===== src/rtl/mult_div_unit.sv =====
// Iterative signed 32x32 multiply (radix-2 Booth) and divide (restoring).
// One step per clock, 32 steps per operation, result on hi/lo.
module mult_div_unit (
    input  logic        clock,
    input  logic        reset,
    input  logic        start_mult,
    input  logic        start_div,
    input  logic [31:0] a_in,
    input  logic [31:0] b_in,
    output logic        busy,
    output logic        done,
    output logic        div_zero,
    output logic [31:0] hi,
    output logic [31:0] lo
);

    typedef enum logic [1:0] {IDLE, MULT, DIV, FIN} state_t;

    state_t      state;
    state_t      state_next;
    logic [4:0]  cnt;
    logic [64:0] acc;
    logic [31:0] m;
    logic        neg_q;
    logic        neg_r;
    logic        dz;

    logic        last;
    logic [31:0] a_mag;
    logic [31:0] b_mag;
    logic [32:0] a_ext;
    logic [32:0] m_ext;
    logic [32:0] booth_sum;
    logic [64:0] mul_next;
    logic [32:0] shifted;
    logic [32:0] diff;
    logic        ge;
    logic [31:0] rem_n;
    logic [31:0] quot_n;
    logic [31:0] rem_s;
    logic [31:0] quot_s;

    assign last     = (cnt == 5'd31);
    assign busy     = (state == MULT) || (state == DIV);
    assign done     = (state == FIN);
    assign div_zero = (state == FIN) && dz;

    always_ff @(posedge clock or negedge reset) begin
        if (!reset) state <= IDLE;
        else        state <= state_next;
    end

    always_comb begin
        state_next = state;
        unique case (state)
            IDLE: begin
                if (start_mult)
                    state_next = MULT;
                else if (start_div)
                    state_next = (b_in == 32'd0) ? FIN : DIV;
            end
            MULT, DIV: if (last) state_next = FIN;
            FIN:       state_next = IDLE;
            default:   state_next = IDLE;
        endcase
    end

    always_comb begin
        a_mag = a_in[31] ? (~a_in + 32'd1) : a_in;
        b_mag = b_in[31] ? (~b_in + 32'd1) : b_in;
        // 33-bit sum keeps the Booth add exact for m = 0x80000000
        a_ext = {acc[64], acc[64:33]};
        m_ext = {m[31], m};
        booth_sum = a_ext;
        unique case (acc[1:0])
            2'b01:   booth_sum = a_ext + m_ext;
            2'b10:   booth_sum = a_ext - m_ext;
            default: booth_sum = a_ext;
        endcase
        mul_next = {booth_sum, acc[32:1]};
        // divide: acc[63:32] partial remainder, acc[31:0] dividend/quotient
        shifted = {acc[63:32], acc[31]};
        diff    = shifted - {1'b0, m};
        ge      = !diff[32];
        rem_n   = ge ? diff[31:0] : shifted[31:0];
        quot_n  = {acc[30:0], ge};
        rem_s   = neg_r ? (~rem_n + 32'd1) : rem_n;
        quot_s  = neg_q ? (~quot_n + 32'd1) : quot_n;
    end

    always_ff @(posedge clock or negedge reset) begin
        if (!reset) begin
            cnt   <= 5'd0;
            acc   <= 65'd0;
            m     <= 32'd0;
            neg_q <= 1'b0;
            neg_r <= 1'b0;
            dz    <= 1'b0;
            hi    <= 32'd0;
            lo    <= 32'd0;
        end else begin
            unique case (state)
                IDLE: begin
                    if (start_mult) begin
                        acc <= {32'd0, b_in, 1'b0};
                        m   <= a_in;
                        cnt <= 5'd0;
                        dz  <= 1'b0;
                    end else if (start_div) begin
                        if (b_in != 32'd0) begin
                            acc   <= {33'd0, a_mag};
                            m     <= b_mag;
                            neg_q <= a_in[31] ^ b_in[31];
                            neg_r <= a_in[31];
                            cnt   <= 5'd0;
                            dz    <= 1'b0;
                        end else begin
                            dz <= 1'b1;
                        end
                    end
                end
                MULT: begin
                    acc <= mul_next;
                    if (last) begin
                        hi <= mul_next[64:33];
                        lo <= mul_next[32:1];
                    end else begin
                        cnt <= cnt + 5'd1;
                    end
                end
                DIV: begin
                    acc <= {1'b0, rem_n, quot_n};
                    if (last) begin
                        hi <= rem_s;
                        lo <= quot_s;
                    end else begin
                        cnt <= cnt + 5'd1;
                    end
                end
                default: ;
            endcase
        end
    end

endmodule


===== config.mk =====
export PLATFORM = ihp-sg13g2
export DESIGN_NAME = mult_div_unit
export DESIGN_NICKNAME = d
export VERILOG_FILES = /design/src/rtl/mult_div_unit.sv
export SDC_FILE = /design/constraint.sdc
export NUM_CORES = 1
export LEC_CHECK = 0
export BUFFER_PORTS_ARGS = -buffer_cell sg13g2_buf_2
export CAP_MARGIN = 20
export CORE_ASPECT_RATIO = 0.8
export CORE_MARGIN = 24
export CORE_UTILIZATION = 50
export DETAILED_ROUTE_END_ITERATION = 7
export MAX_ROUTING_LAYER = Metal4
export PLACE_DENSITY = 0.74
export RECOVER_POWER = 100
export SLEW_MARGIN = 20
export SYNTH_ARGS = -nofsm -noshare
export SYNTH_HDL_FRONTEND = slang
export SYNTH_SLANG_ARGS = --single-unit

===== constraint.sdc =====
create_clock -name clock -period 5.6 [get_ports clock]
set_input_delay 0.56 -clock clock [delete_from_list [all_inputs] [get_ports clock]]
set_output_delay 0.56 -clock clock [all_outputs]
set_load 0.01 [all_outputs]

==> results of run 1 <==
## kinds of logic after synthesis
kind of cell              Yosys count
and+or+nand+nor                  1086
AOI/OAI and AO/OA                 730
buffers and inverters             495
xor gates and xnor gates          261
DFF                               171
muxes                              37
## cells in the mapped netlist (31+ instances only)
cell type	instances
a21o_1	38
a21oi_1	209
a221oi_1	70
a22oi_1	68
and2_1	33
buf_1	225
buf_2	65
buf_4	51
dfrbpq_1	171
inv_1	125
mux2_1	36
nand2_1	335
nand2b_1	60
nand3_1	81
nand4_1	44
nor2_1	259
nor3_1	71
nor4_1	42
o21ai_1	341
or2_1	31
xnor2_1	195
xor2_1	66
## final timing paths
kind	to	cells after the start
max in group asynchronous	m[6]	6
max reg2reg	hi[30]	19
min reg2reg	hi[20]	2
min	hi[20]	2
max	hi[30]	19
min in group asynchronous	acc[18]	1
## registers in the layout (all words and copies together) (netlist names), 2 cells and up
| signal | cells |
|---|---|
| hi | 32 |
| m | 32 |
| lo | 32 |
| acc | 65 |
| cnt | 5 |
| state | 2 |
## final cells by class
type | count | area (um2)
repair buffers | 393 | 2970
clock buffers | 49 | 2220
inverters | 133 | 738
fillers | 3904 | 30400
clock inverters | 11 | 59.9
flip-flops and latches | 171 | 8380
multi-input cells | 2114 | 21200
## worst max-delay path, cell delays in order (launching register included)
cell	delay [ns]
dfrbpq_1	0.26
buf_1	0.19
o21ai_1	0.09
nor3_1	0.17
nor2b_1	0.34
a21oi_1	0.33
o21ai_1	0.40
nand3_1	0.52
buf_1	0.27
buf_1	0.16
buf_1	0.16
nor3_1	0.19
xnor2_1	0.25
nand4_1	0.14
nor4_1	0.48
and4_1	0.36
and3_2	0.19
mux2_1	0.11
a21oi_1	0.10
nor4_2	0.15
## metal layers
| layer | GRT usage [%] | up-vias | share of wire (%) |
|---|---|---|---|
| Metal5 | - | - | 0 |
| Metal4 | 0.277 | 0 | 6.7 |
| Metal3 | 23.6 | 1093 | 53 |
| Metal2 | 25.6 | 9567 | 41 |
| Metal1 | - | 9695 | - |
## through the flow
stage / cells / cell area (um2) / hold WS (ns) / setup WS (ns) / util [%]
global route: 2871 / 35500 / 0.298 / 0.454 / 53.9
finish: 2871 / 35500 / 0.278 / 0.619 / 53.9
global placement: 2811 / 33500 / 0.272 / 1.32 / 50.7
floorplan: 2780 / 33900 / 0.263 / 2.53 / -
CTS: 2871 / 35800 / 0.283 / 1.10 / 54.2
detailed placement: 2811 / 33500 / 0.276 / 1.06 / 50.7
==> metrics.md, run 1 <==
| Metric | Value |
|---|---|
| Status | complete, but fails checks |
| Failing checks | fanout limit |
| FP Rows | 60 |
| Antenna cells | 0 |
| Slew HR | around 65% |
| Reg2reg start | acc[39] |
| Setup crit end kind | register |
| Synth area leaders | dfrbpq_1 (25%), o21ai_1 (9.1%), xnor2_1 (8.4%), nand2_1 (7.2%), a21oi_1 (5.6%) |
| Initial core utilization | between 50% and 60% |
| Post-Syn Area | 33,900 um2 |
| Post-DP HPWL | between 70,000 and 80,000 um |
| R2r setup slk | 0.62 ns |
| Layout Nets | roughly 2,900 |
| F_max | around 0.20 GHz |
| Metal4 WL | around 6300 um |
| Top-area cell type share of the netlist area | roughly a quarter |
| Tap Count | 0 |
| Share of layout cells above drive strength 1 | 5.12% |
| 1st-iter DRT viols | approximately 1,500 |
| Syn-to-layout area delta | 4.92% |
| Post-CTS setup buffers | 0 |
| Metal2 wire length | roughly 38,000 um |
| Min-delay src | hi[20] |
| Synth area leader | dfrbpq_1 |
| Gr usage total | roughly 17% |
| Vias | ~20,000 |
| Chip width | approximately 340 um |
| Crit Path Max Fanout | 8 |
| Crit path launch type | register |
| Predominant post-synthesis flop cell | dfrbpq_1 |
| CP required | 5.78 ns |
| Commonest non-fill, non-tap cell in the layout | o21ai_1 |
| CTS tree | built |
| Simple-Gate Fraction of Synth Area | between 20% and 30% |
| Drt pass-1 iters | 5 |
| CP Launch Point | acc[39] |
| # IOs | between 100 and 150 |
| Gr ovfl total | 0 |
| # hold bufs at CTS | 0 |
| Tmin final | approximately 5 ns |
| Routed WL | between 90,000 and 100,000 um |
| Actual slew at the worst max-slew pin | 0.875 ns |
| Final ANT Viol Nets | 0 |
| I/O Buffers | ~130 |
| Average cell area after synthesis | approximately 12 um2 |
| Core area | about 66,000 um2 |
| Final setup fails | 0 |
| Initial antenna violation count | 0 |
| Hold crit path type | register to register |
| Post-synthesis register bit count | 171 |
| Commonest cells after routing, fill and taps aside | o21ai_1 (341), nand2_1 (336), buf_1 (328), nor2_1 (259), a21oi_1 (210) |
| Max-fanout violation count | 1 |
| Xor/xnor share of the synthesized area | 11.2% |
| CTS buffer count | 49 |
| Crit path DAT | 5.16 ns |
| Maxcap violations | 0 |
| DR WL Metal3 | just under 50,000 um |
| Maximum root-to-sink buffer count | 3 |
| Vias in the first global route | 19,800 |
| First-pass GRT wire length | between 100,000 and 150,000 um |
| Setup_tns | 0 ns |
| Root buffer cell | buf_16 |
| Clk pin slew, worst setup/hold paths | about 0.02 ns |
| Die area | between 90,000 and 100,000 um2 |
| H-tree Lvls | 5 |
| Largest net degree at the start of global routing | 17 |
| CP Class | register to register |
| Vias/cell | ~7.1 |
| Mux share of post-synthesis cell area | under 10% |
| Seq/Total Area, Yosys | about a quarter |
| Post-synth cell types | 39 |
| Latest clock arrival within the worst-skew pair | about 0.31 ns |
| Main combinational cell family by area after synthesis | simple AND/OR/NAND/NOR gates |
| Final hold violation count | 0 |
| Clk sinks | approximately 170 |
| Placer Congestion | slightly above 0.7 |
| Complex-gate fraction of the synthesized area | a little over a fifth |
| Die H | 281 um |
| Post-detailed-route wirelength per cell | ~33 um |
| RSZ-0062 raised after global routing | no |
| Ys Warns | 1 |
| Resized cells post-CTS | 0 |
| Synth Instances | 2,780 |
| Fin. max-slew vios | 0 |
| Post-Route Skew | approximately 0.027 ns |
| DRC viols | 0 |
| Mapped Nets | about 2,800 |
| Final period util | about 90% |
Power of run 1 is not shown: default switching activity piles up to over one toggle a cycle in this logic, so the estimate is an artifact.
==> run 2, diff against run 1 <==
--- a/config.mk
+++ b/config.mk
@@ -8,11 +8,12 @@
 export BUFFER_PORTS_ARGS = -buffer_cell sg13g2_buf_2
 export CAP_MARGIN = 20
 export CORE_ASPECT_RATIO = 0.8
-export CORE_MARGIN = 24
-export CORE_UTILIZATION = 50
+export CORE_MARGIN = 20
+export CORE_UTILIZATION = 65
 export DETAILED_ROUTE_END_ITERATION = 7
+export GPL_TIMING_DRIVEN = 0
 export MAX_ROUTING_LAYER = Metal4
-export PLACE_DENSITY = 0.74
+export PLACE_DENSITY = 0.91
 export RECOVER_POWER = 100
 export SLEW_MARGIN = 20
 export SYNTH_ARGS = -nofsm -noshare
==> metrics.md, run 2 (synthesis gave the netlist of run 1 again) <==
| Metric | Value |
|---|---|
| Status | complete, but fails checks |
| Failing checks | DRC, fanout limit |
| Commonest cells after routing, fill and taps aside | buf_1 (528), o21ai_1 (341), nand2_1 (336), nor2_1 (259), a21oi_1 (209) |
| WHS Path Cells | 2 |
| Largest register FFs | 65 |
| # hold bufs at CTS | 0 |
| Post-DP HPWL | 90,900 um |
| CP required | 5.90 ns |
| First-pass GRT wire length | roughly 170,000 um |
| Die H | between 200 and 250 um |
| CTS buffer count | a little under 50 |
| Root buffer cell | buf_8 |
| Tap Count | 0 |
| Tmin final | between 5 and 6 ns |
| Antenna cells | 0 |
| Share of layout cells above drive strength 1 | between 7 and 8% |
| Post-CTS setup buffers | 0 |
| RSZ-0062 raised after global routing | no |
| Max-fanout violation count | 1 |
| Util after Layout | between 70% and 80% |
| R2R depth | 24 |
| Metal4 WL | approximately 18,000 um |
| Chip width | roughly 300 um |
| Pwr/cell area | approximately 330 nW/um2 |
| Hold crit path type | register to register |
| # IOs | roughly 140 |
| CP Class | register to register |
| Syn-to-layout area delta | 10.8% |
| Metal2 wire length | between 40,000 and 50,000 um |
| 1st-iter DRT viols | 3,849 |
| DR WL Metal3 | approximately 55,000 um |
| Actual slew at the worst max-slew pin | approximately 0.61 ns |
| Setup_tns | 0 ns |
| Gr usage total | about 28% |
| Area of the multi-input gates | 21,200 um2 |
| F_max | about 0.2 GHz |
| Final setup fails | 0 |
| FP Rows | 53 |
| Total design power | roughly 13 mW |
| Maxcap violations | 0 |
| Vias/cell | approximately 7.7 |
| Resized cells post-CTS | 0 |
| Final hold violation count | 0 |
| Setup crit end kind | register |
| Routed WL | about 110,000 um |
| Post-Route Skew | 0.0543 ns |
| I/O Buffers | roughly 110 |
| Crit path DAT | 5.31 ns |
| Post-detailed-route wirelength per cell | 36.2 um |
| Placed Instances | approximately 3,100 |
| H-tree Lvls | 5 |
| Maximum root-to-sink buffer count | 3 |
| Gr ovfl total | 0 |
| Largest net degree at the start of global routing | 17 |
| DRC viols | 50 |
| R2r setup slk | ~0.58 ns |
| Fin. max-slew vios | 0 |
| CTS tree | built |
| Min-delay src | hi[23] |
| Crit Path Max Fanout | 8 |
| Placer Congestion | 0.740 |
| Crit path launch type | register |
| Drt pass-1 iters | 8 |
| Layout fillers | 2,384 |
| Min-Delay Endpoint | hi[23] |
| Maximum vdd drop | 15.5 mV |
| Post-Layout Cell Count | 3,152 |
| Final ANT Viol Nets | 0 |
| Die area | around 72,000 um2 |
| Latest clock arrival within the worst-skew pair | between 0.4 and 0.5 ns |
| Reg2reg end | hi[30] |
| Register area | approximately 8400 um2 |
| Clk pin slew, worst setup/hold paths | ~0.03 ns |
| Most flops, register | acc |
| Vias | ~24,000 |
| Final period util | around 90% |
| Slew HR | roughly three quarters |
| Initial core utilization | around 66% |
| Commonest non-fill, non-tap cell in the layout | buf_1 |
| Clk sinks | approximately 170 |
| Layout Nets | between 3,000 and 4,000 |
| Core area | 51,100 um2 |
| Initial antenna violation count | 0 |
| Leakage | around 1100 nW |
| Vias in the first global route | 21,700 |
| Reg2reg start | acc[58] |
run 2: cell count changes in the layout (fill, tap and decap cells not counted), moves of 18 or more:
cell,delta
buf_1,+200
buf_16,-32
buf_2,+18
buf_4,+45
buf_8,+48
run 2: stage by stage:
| stage | hold WS (ns) | cell area [um2] | setup slack, ns |
|---|---|---|---|
| after global placement | 0.272 | 34800 | 2.09 |
| final | 0.279 | 37500 | 0.581 |
| after floorplan | 0.263 | 33900 | 2.53 |
| after CTS | 0.285 | 37900 | 1.28 |
| after global routing | 0.294 | 37500 | 0.537 |
| after detailed placement | 0.277 | 36300 | 1.28 |
run 2: worst max-delay path by stage:
| stage | slack [ns] | from | cells after the start | end |
|---|---|---|---|---|
| 2_1_floorplan | 2.53 | a_in[0] | 19 | acc[30] |
| 3_3_place_gp | 2.09 | acc[48] | 22 | hi[30] |
| 3_5_place_dp | 1.28 | acc[1] | 26 | hi[30] |
| 4_1_cts | 1.28 | acc[1] | 26 | hi[30] |
| 5_1_grt | 0.54 | acc[58] | 24 | hi[30] |
| 6_report | 0.58 | acc[58] | 24 | hi[30] |
run 2: cell type report:
class                      count  share of cell area, %
clock buffer                  49                   4.01
inverter                     133                   1.97
clock inverter                11                  0.160
sequential                   171                   22.3
timing repair buffer         312                   6.22
buffer                       362                   8.88
multi-input combinational   2114                   56.4
run 2: report_power, final:
group          internal, mW  switching [mW]
Sequential             2.53           0.154
Clock                 0.857           0.463
Combinational          3.08            5.45
Total                  6.47            6.07
run 2: critical path, stage by stage, from the launching register on:
cell and delay (ns):
dfrbpq_1 0.17, dlygate4sd3_1 0.40, buf_1 0.23, xnor2_1 0.18, nand4_1 0.17, nor3_1 0.21, nand3_1 0.17, nand2b_2 0.15
o21ai_1 0.10, buf_1 0.18, nand3_1 0.11, buf_1 0.13, buf_1 0.14, buf_1 0.22, buf_1 0.18, buf_1 0.24
o21ai_1 0.22, nand3_1 0.30, nor4_2 0.44, and4_1 0.25, buf_1 0.13, and3_2 0.17, mux2_1 0.17, a21oi_1 0.12
nor4_2 0.08
run 2: layer usage:
| layer | track usage, % | share of wire [%] |
|---|---|---|
| Metal3 | 34.5 | 48 |
| Metal2 | 45.1 | 36 |
| Metal5 | - | 0 |
| Metal4 | 2.14 | 16 |
Power figures use the tool's default switching activity.
==> run 3, diff against run 2 <==
--- a/config.mk
+++ b/config.mk
@@ -15,7 +15,6 @@
 export MAX_ROUTING_LAYER = Metal4
 export PLACE_DENSITY = 0.91
 export RECOVER_POWER = 100
-export SLEW_MARGIN = 20
 export SYNTH_ARGS = -nofsm -noshare
 export SYNTH_HDL_FRONTEND = slang
 export SYNTH_SLANG_ARGS = --single-unit
==> constraint.sdc (replaced) <==
create_clock -name clock -period 5.6 [get_ports clock]
set_input_delay 0.84 -clock clock [delete_from_list [all_inputs] [get_ports clock]]
set_output_delay 0.84 -clock clock [all_outputs]
set_load 0.01 [all_outputs]
==> metrics.md, run 3 (synthesis gave the netlist of run 1 again) <==
| Metric | Value |
|---|---|
| Setup crit end kind | register |
| Drt pass-1 iters | 8 |
| Failing checks | DRC, fanout limit |
| Actual slew at the worst max-slew pin | approximately 0.64 ns |
| F_max | about 0.2 GHz |
| Metal2 wire length | ~41,000 um |
| CTS buffer count | 49 |
| Metal4 WL | between 15,000 and 20,000 um |
| Slew HR | 74.6% |
| Post-Route Skew | 0.0392 ns |
| Pwr/cell area | roughly 330 nW/um2 |
| Share of layout cells above drive strength 1 | under 10% |
| Gr ovfl total | 0 |
| Placer Congestion | roughly 0.74 |
| CP Launch Point | b_in[1] |
| Tap Count | 0 |
| Maxcap violations | 0 |
| CTS tree | built |
| Min-Delay Endpoint | hi[23] |
| Gr usage total | approximately 28% |
| CP required | around 5.9 ns |
| # IOs | between 100 and 150 |
| Max-fanout violation count | 1 |
| WHS Path Cells | 2 |
| Core area | between 50,000 and 60,000 um2 |
| Placed Instances | just over 3,000 |
| Clk sinks | approximately 170 |
| Initial antenna violation count | 0 |
| Routed WL | between 100,000 and 150,000 um |
| Post-Layout Cell Count | 3,152 |
| Latest clock arrival within the worst-skew pair | 0.42 ns |
| Reg2reg end | hi[30] |
| I/O Buffers | between 100 and 150 |
| DR WL Metal3 | between 50,000 and 60,000 um |
| Crit Path Max Fanout | 8 |
| Vias | about 24,000 |
| Die H | 244 um |
| Final period util | ~90% |
| Area of the multi-input gates | 21,200 um2 |
| Commonest non-fill, non-tap cell in the layout | buf_1 |
| Clk pin slew, worst setup/hold paths | about 0.030 ns |
| First-pass GRT wire length | 166,000 um |
| Cell Area, Placed | ~36,000 um2 |
| Post-CTS setup buffers | 0 |
| R2r setup slk | 0.59 ns |
| Most flops, register | acc |
| Maximum root-to-sink buffer count | 3 |
| Min-delay src | hi[23] |
| Antenna cells | 0 |
| Leakage | 1100 nW |
| Largest register FFs | 65 |
| Syn-to-layout area delta | 10.8% |
| Setup_tns | 0 ns |
| CP bufs+invs | 8 |
| Reg2reg start | acc[58] |
| Maximum vdd drop | between 15 and 20 mV |
| Register area | around 8400 um2 |
| Layout Nets | around 3,200 |
| Stages on worst setup path | 22 |
| Most common cell type on the critical path | buf_1 |
| Post-detailed-route wirelength per cell | ~36 um |
| H-tree Lvls | 5 |
| Crit path DAT | approximately 5.3 ns |
| Commonest cells after routing, fill and taps aside | buf_1 (528), o21ai_1 (341), nand2_1 (336), nor2_1 (259), a21oi_1 (209) |
| DRC viols | 66 |
| Crit path launch type | primary input |
| Hold crit path type | register to register |
| Final setup fails | 0 |
| Largest net degree at the start of global routing | 17 |
| Max incr delay on CP | between 0.3 and 0.4 ns |
| Chip width | between 200 and 300 um |
| Layout fillers | approximately 2,400 |
| Vias/cell | between 7 and 8 |
| Post-DP HPWL | about 91,000 um |
| Fin. max-slew vios | 0 |
| 1st-iter DRT viols | 3,791 |
| Initial core utilization | about two thirds |
| Root buffer cell | buf_8 |
| Die area | 72,100 um2 |
| Final hold violation count | 0 |
| Top delay family on crit path | simple AND/OR/NAND/NOR gates |
| RSZ-0062 raised after global routing | no |
| CP Class | primary input to register |
| Design area | ~38,000 um2 |
| Worst-path cell chain | buf_1 > nor3_1 > nand4_1 > nor4_1 > nand3_1 > or4_1 > buf_1 > nand3b_1 > nor3_1 > nand2_1 > nor3_1 > nand3_1 > nand2_1 > nand2_1 > dlygate4sd2_1 > buf_1 > nand2_1 > buf_1 > buf_1 > buf_1 > buf_1 > o21ai_1 |
| # hold bufs at CTS | 0 |
| FP Rows | 53 |
| Vias in the first global route | 21,700 |
| R2R depth | 24 |
| Final ANT Viol Nets | 0 |
| Tmin final | 5.04 ns |
| Resized cells post-CTS | 0 |
| Status | complete, but fails checks |
| Worst path slowest cell | nor4_1 |
-- run 3: layout make-up --
cell class	instances	area share [%]
clock inverters	11	0.160
flip-flops and latches	171	22.3
multi-input cells	2114	56.4
plain buffers	362	8.88
repair buffers	312	6.22
inverters	133	1.97
clock buffers	49	4.01
-- run 3: worst min-delay path: stages, from the launching register on --
cell and delay (ns):
dfrbpq_1 0.17, nand2_1 0.04, o21ai_1 0.04
-- run 3: worst max-delay path by stage --
stage and end:
6_report m[30], 5_1_grt m[30], 4_1_cts hi[30], 3_5_place_dp m[5], 3_3_place_gp acc[30], 2_1_floorplan acc[30]
-- run 3: power breakdown --
| part | switching [mW] | total, mW | internal (mW) |
|---|---|---|---|
| registers | 0.154 | 2.68 | 2.53 |
| clock network | 0.464 | 1.32 | 0.856 |
| logic | 5.47 | 8.55 | 3.09 |
| total | 6.09 | 12.6 | 6.47 |
-- run 3: routing by layer --
layer / global-route usage [%] / part of all wire [%]
Metal2: 45.1 / 36
Metal4: 2.14 / 16
Metal3: 34.5 / 48
Metal5: - / 0
-- run 3: per-stage QoR --
step / setup slack [ns] / utilization [%] / hold WS [ns] / power [mW]
3_3_place_gp: 1.83 / 68.2 / 0.272 / 10.2
3_5_place_dp: 1.22 / 71.2 / 0.277 / 10.8
6_report: 0.563 / 73.5 / 0.279 / 12.6
4_1_cts: 1.28 / 74.2 / 0.285 / 12.2
2_1_floorplan: 2.25 / - / 0.263 / 8.42
5_1_grt: 0.509 / 73.5 / 0.294 / 13.0
